## src/rtl/pitch_out_filter.sv

```systemverilog
// Moving-average low-pass on pitch-shift output samples, with a valid/ack hold
// handshake toward the codec side and a sticky overrun flag.
module pitch_out_filter #(
  parameter int unsigned TAPS = 8
) (
  input  logic        clk,
  input  logic        rst,
  input  logic [31:0] in_data,
  input  logic        in_val,
  input  logic        bypass,
  output logic [31:0] out_data,
  output logic        out_val,
  input  logic        out_ack,
  output logic        overrun
);

  localparam int unsigned LOG2 = $clog2(TAPS);
  localparam int unsigned SW   = 32 + LOG2;

  logic [31:0]   hist_q [TAPS];
  logic [SW-1:0] sum_q, sum_d;
  logic [31:0]   raw_q;
  logic          byp_q;
  logic          s1_val_q;

  logic [31:0]   out_data_q, out_data_d;
  logic          out_val_q, out_val_d;
  logic          overrun_q, overrun_d;

  logic [SW-1:0] in_ext, old_ext;

  // Sum is wide enough for TAPS full-scale samples, so it never wraps.
  always_comb begin
    in_ext  = {{LOG2{in_data[31]}}, in_data};
    old_ext = {{LOG2{hist_q[TAPS-1][31]}}, hist_q[TAPS-1]};
    sum_d   = sum_q;
    if (in_val) begin
      sum_d = sum_q + in_ext - old_ext;
    end
  end

  // A fresh result always loads; losing an unacked one marks overrun.
  always_comb begin
    out_data_d = out_data_q;
    out_val_d  = out_val_q;
    overrun_d  = overrun_q;
    if (s1_val_q) begin
      out_data_d = byp_q ? raw_q : sum_q[LOG2 +: 32];
      out_val_d  = 1'b1;
      if (out_val_q && !out_ack) begin
        overrun_d = 1'b1;
      end
    end else if (out_val_q && out_ack) begin
      out_val_d = 1'b0;
    end
  end

  always_ff @(posedge clk) begin
    if (rst) begin
      for (int i = 0; i < int'(TAPS); i++) begin
        hist_q[i] <= '0;
      end
      sum_q      <= '0;
      raw_q      <= '0;
      byp_q      <= 1'b0;
      s1_val_q   <= 1'b0;
      out_data_q <= '0;
      out_val_q  <= 1'b0;
      overrun_q  <= 1'b0;
    end else begin
      if (in_val) begin
        hist_q[0] <= in_data;
        for (int i = 1; i < int'(TAPS); i++) begin
          hist_q[i] <= hist_q[i-1];
        end
        raw_q <= in_data;
        byp_q <= bypass;
      end
      sum_q      <= sum_d;
      s1_val_q   <= in_val;
      out_data_q <= out_data_d;
      out_val_q  <= out_val_d;
      overrun_q  <= overrun_d;
    end
  end

  assign out_data = out_data_q;
  assign out_val  = out_val_q;
  assign overrun  = overrun_q;

endmodule

```

## config.mk

```make
export PLATFORM = ihp-sg13g2
export DESIGN_NAME = pitch_out_filter
export DESIGN_NICKNAME = d
export VERILOG_FILES = /design/src/rtl/pitch_out_filter.sv
export SDC_FILE = /design/constraint.sdc
export NUM_CORES = 1
export LEC_CHECK = 0
export BUFFER_PORTS_ARGS = -buffer_cell sg13g2_buf_2
export CORE_UTILIZATION = 40
export DETAILED_ROUTE_END_ITERATION = 7
export SYNTH_ARGS = -nofsm -noshare
export SYNTH_HDL_FRONTEND = slang
export SYNTH_SLANG_ARGS = --single-unit
export TNS_END_PERCENT = 20
```

## constraint.sdc

```tcl
create_clock -name clk -period 3.5 [get_ports clk]
set_input_delay 0.175 -clock clk [delete_from_list [all_inputs] [get_ports clk]]
set_output_delay 0.175 -clock clk [all_outputs]
set_load 0.02 [all_outputs]
```

==> impl_metrics.csv, run 1 <==
group,metric,value,unit
timing,setup_viol,0,
final_layout,utilization,0.469,
worst_setup_path,r2r-start,"hist_q[0][225]",
worst_setup_path,r2r_cells,16,
clocking,clkTransAtPathRegs,30,ps
timing,fanout_violations,0,
detailed_routing,route.metal4.wl,1360,µm
final_layout,diodes,0,
detailed_routing,wl_metal3,27500,µm
worst_setup_path,slowest_stage,"a221oi_1",
worst_setup_path,path_cells,"xor2_1 > xor2_1 > o21ai_1 > a221oi_1 > a221oi_1 > buf_2 > o21ai_1 > or4_1 > nand4_1 > and4_1 > a221oi_1 > o21ai_1 > and3_1 > nor4_2 > mux2_1 > nand3b_1",
detailed_routing,vias_per_cell,5.57,
timing,min_period,3110,ps
clocking,clkSinkCount,359,
clocking,worstSkewPairLatency,280,ps
place,hpwl,47400,µm
worst_setup_path,reg2reg_to,"sum_q[31]",
logic_synthesis,synth_ff_type,"dfrbpq_1",
worst_setup_path,critPathBufInv,1,
worst_setup_path,cp_top_family,"compound AO/OA/AOI/OAI gates",
worst_setup_path,start_kind,"flip-flop",
flow_run,max_cap_violations,0,
power,p_leak,2990,nW
power,peakVddDrop,12.2,mV
grt,grt_max_degree,9,
logic_synthesis,yosys_register_bits,359,
power,p_int,9.06,mW
timing,slew_headroom,0.857,
power,power.density,291,nW/µm²
power,seqPwrFrac,0.517,
power,swShare,0.221,
clocking,htreeDepth,3,
logic_synthesis,syn_area,34400,µm²
timing,timing.final.crit_share,0.888,
worst_setup_path,critPathKind,"reg -> reg",
min_path,worstHoldPathType,"in -> reg",
logic_synthesis,synth_common_cells,"nand2_1, a21oi_1, dfrbpq_1",
worst_setup_path,required,3670,ps
floorplanning,rows,77,
grt,grt_usage,0.0738,
detailed_routing,drt_wl_total,60800,µm
power,pwr-share-clk,0.309,
detailed_routing,ant_nets,0,
final_layout,drive_above_1_share,0.0470,
grt,antenna_found_initial,0,
timing,hold_viol_final,0,
min_path,worstHoldPathCells,3,
final_layout,fillCellCount,5059,
floorplanning,tap_cells,0,
place,gp_congestion,0.478,
outcome,status,"finished, final reports clean",
timing,slew_violations,0,
floorplanning,start_util,0.403,
clocking,cts_tree,"built",
floorplanning,die_w,328,µm
clocking,cts_hold_buf,0,
clocking,clk_path_buf_depth,3,
worst_setup_path,crit_cells,16,
logic_synthesis,synth_most_common_cell,"nand2_1",
timing,tns,0,ps
timing,worst_pin_slew,359,ps
detailed_routing,avgRoutedWirePerCell,22.0,µm
final_layout,nets,2802,
floorplanning,die-area,108000,µm²
clocking,cts.root.buffer_cell,"buf_16",
logic_synthesis,ys_warn_count,1,
detailed_routing,drc,0,
clocking,cts_buffers,54,
timing,finalClockSkew,11.4,ps
logic_synthesis,synth_top_cell_by_area,"dfrbpq_1",
grt,grt_pass1_wl,98800,µm
logic_synthesis,synth_cells,2303,
floorplanning,coreArea,85200,µm²
power,combPwrFrac,0.174,
logic_synthesis,synth_cell_types,31,
grt,grt_overflow_total,0,
logic_synthesis,synthTopCellsByArea,"dfrbpq_1, nand2_1, a21oi_1",
timing,grt_setup_unrepaired,"no",
logic_synthesis,seq_area_frac_synth,0.512,
worst_setup_path,arrival,3270,ps
worst_setup_path,cp_slowest_stage_delay,260,ps
clocking,cts_resized,0,
logic_synthesis,syn_area_per_cell,14.9,µm²
final_layout,area_growth_syn_to_layout,16.3,%
worst_setup_path,rrSetupSlack,390,ps
place,io_buffers,70,
detailed_routing,wl_metal2,32000,µm
grt,grt_pass1_vias,15900,
worst_setup_path,crit_fanout,5,
detailed_routing,drtIter0Drc,785,
detailed_routing,dr.pass1.iters,4,
worst_setup_path,end_kind,"flip-flop",
power,power,11.6,mW
min_path,hold_path_end,"byp_q",
min_path,hp-start,"bypass",
timing,max_freq,322,MHz
power,power_switching,2.57,mW
detailed_routing,vias,15400,
logic_synthesis,synth_top_area_share,0.512,
floorplanning,die_h,328,µm
floorplanning,ios,71,
-- registers in the layout (all words and copies together), names as in the netlist --
signal / cells
byp_q: 1
hist_q: 256
out_data: 32
out_val: 1
overrun: 1
raw_q: 32
s1_val_q: 1
sum_q: 35
-- cell families after synthesis --
family / count (synthesis) / share of synthesized area
xor+xnor: 123 / 0.0520
compound gates: 535 / 0.147
buf+inv: 262 / 0.0547
flops: 359 / 0.512
simple gates: 1012 / 0.228
mux: 11 / 0.00581
other cells: 1 / 0.000211
-- worst max-delay path by stage --
| stage | from | end |
|---|---|---|
| finish | hist_q[0][225] | sum_q[31] |
| detailed placement | in_data[1] | sum_q[31] |
| global route | hist_q[0][225] | sum_q[31] |
| CTS | hist_q[0][225] | sum_q[31] |
| floorplan | sum_q[4] | sum_q[31] |
| global placement | in_data[1] | sum_q[28] |
-- metrics by stage --
step	cells	hold WS [ps]	cell area [µm²]	setup WS, ps
global route	2767	30.6	40000	55.7
global placement	2705	274	37300	341
detailed placement	2705	287	37300	216
finish	2767	79.0	40000	391
floorplan	2661	273	37000	834
CTS	2763	29.3	39900	217
-- cell type report --
type,count,area [µm²],share of cell area
tie,359,2610,0.0652
clock buffer,57,2590,0.0647
multi-input combinational,1681,14900,0.372
timing repair buffer,266,2060,0.0516
clock inverter,1,5.44,0.000136
inverter,44,240,0.00599
sequential,359,17600,0.440
-- layer usage --
layer / vias to the layer above / global-route usage / share of wire
Metal1: 8333 / - / -
Metal2: 6789 / 0.178 / 0.53
Metal3: 294 / 0.121 / 0.45
Metal4: 4 / 0.000867 / 0.022
Metal5: - / 0 / 0.00025
-- placed cells by master, fill, tap and decap left out, types with 5 or more instances in the layout --
master	synthesis	final
and3_1	6	6
and2_1	13	13
nor3_1	15	15
buf_16	0	57
nand2_1	651	651
or2_1	7	7
inv_1	44	45
mux2_1	11	11
a21oi_1	378	378
nor2_1	139	139
nand3_1	43	43
buf_1	206	194
buf_2	7	72
tiehi	1	359
xor2_1	23	23
o21ai_1	100	100
nand4_1	5	5
a21o_1	21	21
xnor2_1	100	100
a22oi_1	19	19
dfrbpq_1	359	359
nor2b_1	45	45
a221oi_1	17	17
nand2b_1	73	73
-- repair_timing --
item | in CTS | in global routing
hold endpoints to repair | 0 | 0
setup buffers | 0 | 4
endpoints found under the setup margin | 0 | 5
-- worst reg2reg max path, stage delays in order (launching register included) --
cell and delay [ps]:
dfrbpq_1 220, xor2_1 180, xor2_1 220, o21ai_1 140
a221oi_1 180, a221oi_1 120, buf_2 110, o21ai_1 210
or4_1 210, nand4_1 180, and4_1 210, a221oi_1 270
o21ai_1 230, and3_1 150, nor4_2 130, mux2_1 190
nand3b_1 40
-- power groups by stage --
| stage | registers [mW] | clock network (mW) | logic, mW |
|---|---|---|---|
| 5_1_grt | 6.05 | 3.79 | 2.26 |
| 3_5_place_dp | 6.07 | 0 | 1.98 |
| 3_3_place_gp | 6.06 | 0 | 1.93 |
| 2_1_floorplan | 5.96 | 0 | 1.74 |
| 4_1_cts | 6.02 | 3.65 | 1.99 |
| 6_report | 6.02 | 3.59 | 2.02 |
(Power assumes the default switching activity.)
==> inputs of run 2 (changes only) <==
ABC_AREA = 1   (was not set)
GPL_ROUTABILITY_DRIVEN = 0   (was not set)
==> impl_metrics.csv, run 2 <==
group,metric,value,unit
logic_synthesis,syn_area,29900,µm²
worst_setup_path,cp_slowest_stage_delay,200,ps
place,placed_area,33400,µm²
flow_run,max_cap_violations,0,
power,power.density,282,nW/µm²
clocking,clkSinkCount,359,
clocking,cts.root.buffer_cell,"buf_8",
grt,antenna_found_initial,0,
timing,hold_viol_final,0,
outcome,status,"finished, final reports clean",
worst_setup_path,slowest_stage,"dfrbpq_1",
logic_synthesis,synth_cells,1851,
logic_synthesis,synth_common_cells,"nand2_1, dfrbpq_1, o21ai_1",
floorplanning,die-area,95200,µm²
power,p_leak,2580,nW
clocking,clkTransAtPathRegs,30,ps
timing,timing.final.crit_share,0.761,
worst_setup_path,cpMostUsedCell,"nand2_2",
detailed_routing,vias,12400,
final_layout,largest_reg_flops,256,
place,hpwl,38400,µm
worst_setup_path,arrival,2870,ps
grt,grt_max_degree,9,
final_layout,final_area,35800,µm²
power,peakVddDrop,8.58,mV
logic_synthesis,yosys_register_bits,359,
worst_setup_path,start_kind,"flip-flop",
floorplanning,coreArea,74300,µm²
timing,worst_pin_slew,426,ps
clocking,cts_resized,0,
detailed_routing,drtIter0Drc,567,
logic_synthesis,synth_top_cell_by_area,"dfrbpq_1",
timing,grt_setup_unrepaired,"no",
timing,min_period,2660,ps
grt,grt_overflow_total,0,
worst_setup_path,crit_fanout,4,
final_layout,final_common_cell,"nand2_1",
clocking,cts_buffers,54,
final_layout,utilization,0.481,
floorplanning,die_h,309,µm
grt,grt_pass1_vias,13000,
timing,finalClockSkew,6.40,ps
grt,grt_pass1_wl,81200,µm
detailed_routing,ant_nets,0,
grt,grt_usage,0.0692,
detailed_routing,drc,0,
final_layout,reg_top3,"hist_q (256), sum_q (35)",
logic_synthesis,synth_top_area_share,0.587,
logic_synthesis,seq_area_frac_synth,0.587,
timing,setup_viol,0,
final_layout,fillCellCount,4311,
timing,fanout_violations,0,
logic_synthesis,syn_area_per_cell,16.2,µm²
logic_synthesis,ys_warn_count,1,
worst_setup_path,critPathBufInv,1,
worst_setup_path,required,3710,ps
logic_synthesis,synth_cell_types,26,
clocking,htreeDepth,3,
final_layout,drive_above_1_share,0.0746,
detailed_routing,dr.pass1.iters,4,
timing,slew_violations,0,
final_layout,nets,2408,
clocking,postCtsSetupRepairBufs,0,
final_layout,top_register,"hist_q",
clocking,worstSkewPairLatency,330,ps
detailed_routing,vias_per_cell,5.24,
place,io_buffers,70,
logic_synthesis,synth_most_common_cell,"nand2_1",
clocking,cts_hold_buf,1,
worst_setup_path,cp_top_family,"simple AND/OR/NAND/NOR gates",
floorplanning,start_util,0.403,
timing,slew_headroom,0.830,
final_layout,diodes,0,
min_path,worstHoldPathType,"in -> reg",
detailed_routing,avgRoutedWirePerCell,21.1,µm
worst_setup_path,critPathKind,"reg -> reg",
clocking,clk_path_buf_depth,3,
floorplanning,tap_cells,0,
floorplanning,rows,72,
final_layout,area_growth_syn_to_layout,19.5,%
logic_synthesis,synth_ff_type,"dfrbpq_1",
detailed_routing,drt_wl_total,50200,µm
clocking,cts_tree,"built",
logic_synthesis,synthTopCellsByArea,"dfrbpq_1, o21ai_1, nand2_1",
timing,max_freq,376,MHz
floorplanning,die_w,309,µm
worst_setup_path,end_kind,"flip-flop",
timing,tns,0,ps
final_layout,final_cell_mix,"nand2_1, dfrbpq_1, tiehi",
floorplanning,ios,71,
[run 2: cell types whose count changed after synthesis, moves of 19 or more]
| cell | change |
|---|---|
| xor2_1 | -21 |
| a21oi_1 | -283 |
| nor2_1 | -82 |
| inv_1 | +228 |
| a22oi_1 | -19 |
| nand2b_1 | -60 |
| buf_1 | -123 |
| nand2_1 | -277 |
| o21ai_1 | +246 |
| a221oi_1 | +20 |
| xnor2_1 | -37 |
| nand2_2 | +44 |
[run 2: cells by family (layout without fill, tap and decap cells)]
group	Yosys count	count (layout)	share of synthesized area
other cells	1	359	0.000242
xor+xnor	65	65	0.0315
simple gates	582	582	0.153
flops	359	359	0.587
buf+inv	361	525	0.0736
compound gates	483	483	0.154
[run 2: path summary, 6_finish.rpt]
kind                                startpoint             end  slack (ps)  cells after the start
worst max-delay path            hist_q[0][226]       sum_q[33]         840                     33
worst min register to register  hist_q[0][104]  hist_q[0][136]         280                      2
worst min-delay path                in_data[0]        raw_q[0]          50                      3
worst max register to register  hist_q[0][226]       sum_q[33]         840                     33
[run 2: stage by stage]
step                hold WS (ps)  worst slack, ps  instances  power [mW]
finish                      48.6              837       2373        10.1
global route                24.7              603       2373        10.4
CTS                         22.7              865       2373        10.1
detailed placement           278              818       2314        6.80
global placement             274              893       2314        6.78
floorplan                    267             1280       2209        6.56
[run 2: routing by layer]
layer	part of all wire	up-vias	wire length (µm)	global-route usage
Metal4	0.023	0	1130	0.00147
Metal1	-	6895	-	-
Metal5	0	-	0	0
Metal2	0.56	5389	27900	0.174
Metal3	0.42	161	21200	0.108
[run 2: final cells by class]
type                            instances  area, µm²  area share
Clock buffer                           57       2390      0.0668
Clock inverter                          1       5.44    0.000152
Inverter                              274       1500      0.0419
Multi-Input combinational cell       1130      10100       0.283
Sequential cell                       359      17600       0.492
Tie cell                              359       2610      0.0729
Timing Repair Buffer                  193       1540      0.0430
[run 2: worst register-to-register path: cells and delay by family, from the launching register on]
| kind | cells | stage delay [ps] |
|---|---|---|
| AND/OR/NAND/NOR | 29 | 1890 |
| XOR/XNOR | 2 | 260 |
| flip-flops | 1 | 200 |
| AO/OA/AOI/OAI | 1 | 150 |
| buffers and inverters | 1 | 30 |
[run 2: power by group]
group	internal [mW]	switching (mW)
logic	0.309	0.595
clock network	2.17	1.16
registers	5.77	0.0885
total	8.25	1.85
==> inputs of run 3 (changes only) <==
clock period = 2.3 ns   (was 3.5 ns; I/O delays follow)
==> impl_metrics.csv, run 3 (synthesized netlist as in run 2, its figures left out) <==
group,metric,value,unit
grt,grt_max_degree,9,
timing,slew_headroom,0.902,
power,power.density,423,nW/µm²
timing,finalClockSkew,10.1,ps
outcome,status,"complete, but fails checks",
final_layout,largest_reg_flops,256,
timing,setup_ws,-327,ps
final_layout,area_growth_syn_to_layout,23.6,%
grt,grt_overflow_total,0,
min_path,worstHoldPathType,"in -> reg",
timing,hold_viol_final,0,
worst_setup_path,crit_fanout,3,
clocking,clkSinkCount,359,
place,placed_area,33700,µm²
floorplanning,die_w,309,µm
detailed_routing,drtIter0Drc,576,
worst_setup_path,end_kind,"flip-flop",
worst_setup_path,rrSetupSlack,-330,ps
place,io_buffers,70,
timing,min_period,2630,ps
detailed_routing,dr.pass1.iters,5,
final_layout,nets,2541,
timing,max_freq,381,MHz
clocking,cts_tree,"built",
grt,grt_pass1_wl,84800,µm
worst_setup_path,critPathBufInv,2,
min_path,hold_path_end,"raw_q[21]",
clocking,cts_buffers,54,
worst_setup_path,arrival,2830,ps
timing,timing.final.crit_share,1.14,
final_layout,reg_top3,"hist_q (256), sum_q (35)",
floorplanning,tap_cells,0,
grt,antenna_found_initial,0,
floorplanning,die_h,309,µm
timing,fanout_violations,0,
final_layout,fillCellCount,4277,
worst_setup_path,r2r-start,"hist_q[0][226]",
worst_setup_path,slowest_stage,"nand3_1",
clocking,cts.root.buffer_cell,"buf_8",
detailed_routing,drt_wl_total,52200,µm
clocking,clkTransAtPathRegs,30,ps
place,hpwl,39200,µm
floorplanning,rows,72,
worst_setup_path,cp_top_family,"simple AND/OR/NAND/NOR gates",
floorplanning,start_util,0.403,
worst_setup_path,r2r_cells,33,
final_layout,diodes,0,
final_layout,final_common_cell,"nand2_1",
timing,grt_setup_unrepaired,"yes",
floorplanning,ios,71,
detailed_routing,vias,13100,
grt,grt_pass1_vias,13700,
floorplanning,die-area,95200,µm²
detailed_routing,drc,0,
final_layout,utilization,0.498,
worst_setup_path,cp_slowest_stage_delay,200,ps
final_layout,drive_above_1_share,0.0810,
power,peakVddDrop,18.4,mV
timing,worst_pin_slew,245,ps
clocking,htreeDepth,3,
power,power,15.7,mW
place,post-place-ws,-222,ps
final_layout,final_cell_mix,"nand2_1, tiehi, dfrbpq_1",
detailed_routing,vias_per_cell,5.21,
final_layout,top_register,"hist_q",
clocking,worstSkewPairLatency,330,ps
worst_setup_path,required,2510,ps
worst_setup_path,cpMostUsedCell,"nand2_2",
power,p_leak,2520,nW
detailed_routing,ant_nets,0,
grt,grt_usage,0.0723,
timing,setup_viol,16,
timing,slew_violations,0,
detailed_routing,avgRoutedWirePerCell,20.8,µm
worst_setup_path,reg2reg_to,"sum_q[34]",
flow_run,max_cap_violations,0,
worst_setup_path,critPathKind,"reg -> reg",
worst_setup_path,start_kind,"flip-flop",
min_path,worstHoldPathCells,3,
timing,tns,-3530,ps
clocking,clk_path_buf_depth,3,
min_path,hp-start,"in_data[21]",
outcome,failed_checks,"setup timing",
floorplanning,coreArea,74300,µm²
final_layout,final_area,37000,µm²
[run 3: repair_timing]
action                                  in CTS  in global routing
hold buffers                                21                  1
endpoints found under the hold margin       36                  1
setup buffers                               79                  3
endpoints found under the setup margin      12                 26
pin swaps                                    9                  7
resized for setup                            7                 20
[run 3: how the worst max path moves through the flow]
stage	startpoint	cells past startpoint	to
2_1_floorplan	hist_q[0][226]	33	sum_q[33]
3_3_place_gp	in_data[1]	36	sum_q[31]
3_5_place_dp	in_data[2]	34	sum_q[31]
4_1_cts	hist_q[0][226]	33	sum_q[31]
5_1_grt	hist_q[0][226]	33	sum_q[33]
6_report	hist_q[0][226]	33	sum_q[34]
[run 3: tightest hold or removal path: cells and delay by family]
kind	cells	cell delay, ps
buf+inv	1	90
simple gates	1	70
compound gates	1	50
[run 3: per-layer routing]
metal   wire length [µm]  part of all wire  GRT usage
Metal2             29300              0.56      0.185
Metal3             21700              0.41      0.110
Metal4              1250             0.024    0.00138
Metal5                 3          0.000057          0
[run 3: final cells by class]
class                           count  area (µm²)  area share
Clock buffer                       57        2390      0.0646
Clock inverter                      1        5.44    0.000147
Inverter                          274        1500      0.0405
Multi-Input combinational cell   1130       10200       0.276
Sequential cell                   359       17600       0.475
Tie cell                          359        2610      0.0704
Timing Repair Buffer              326        2720      0.0734
[run 3: metrics by stage]
stage,std cells,hold slack [ps]
5_1_grt,2506,7.45
4_1_cts,2521,0.813
6_report,2506,35.1
2_1_floorplan,2209,214
3_3_place_gp,2363,273
3_5_place_dp,2363,277
[run 3: report_power, final]
part	switching (mW)	total (mW)	internal [mW]
logic	1.01	1.66	0.650
registers	0.136	8.92	8.78
clock network	1.78	5.08	3.30
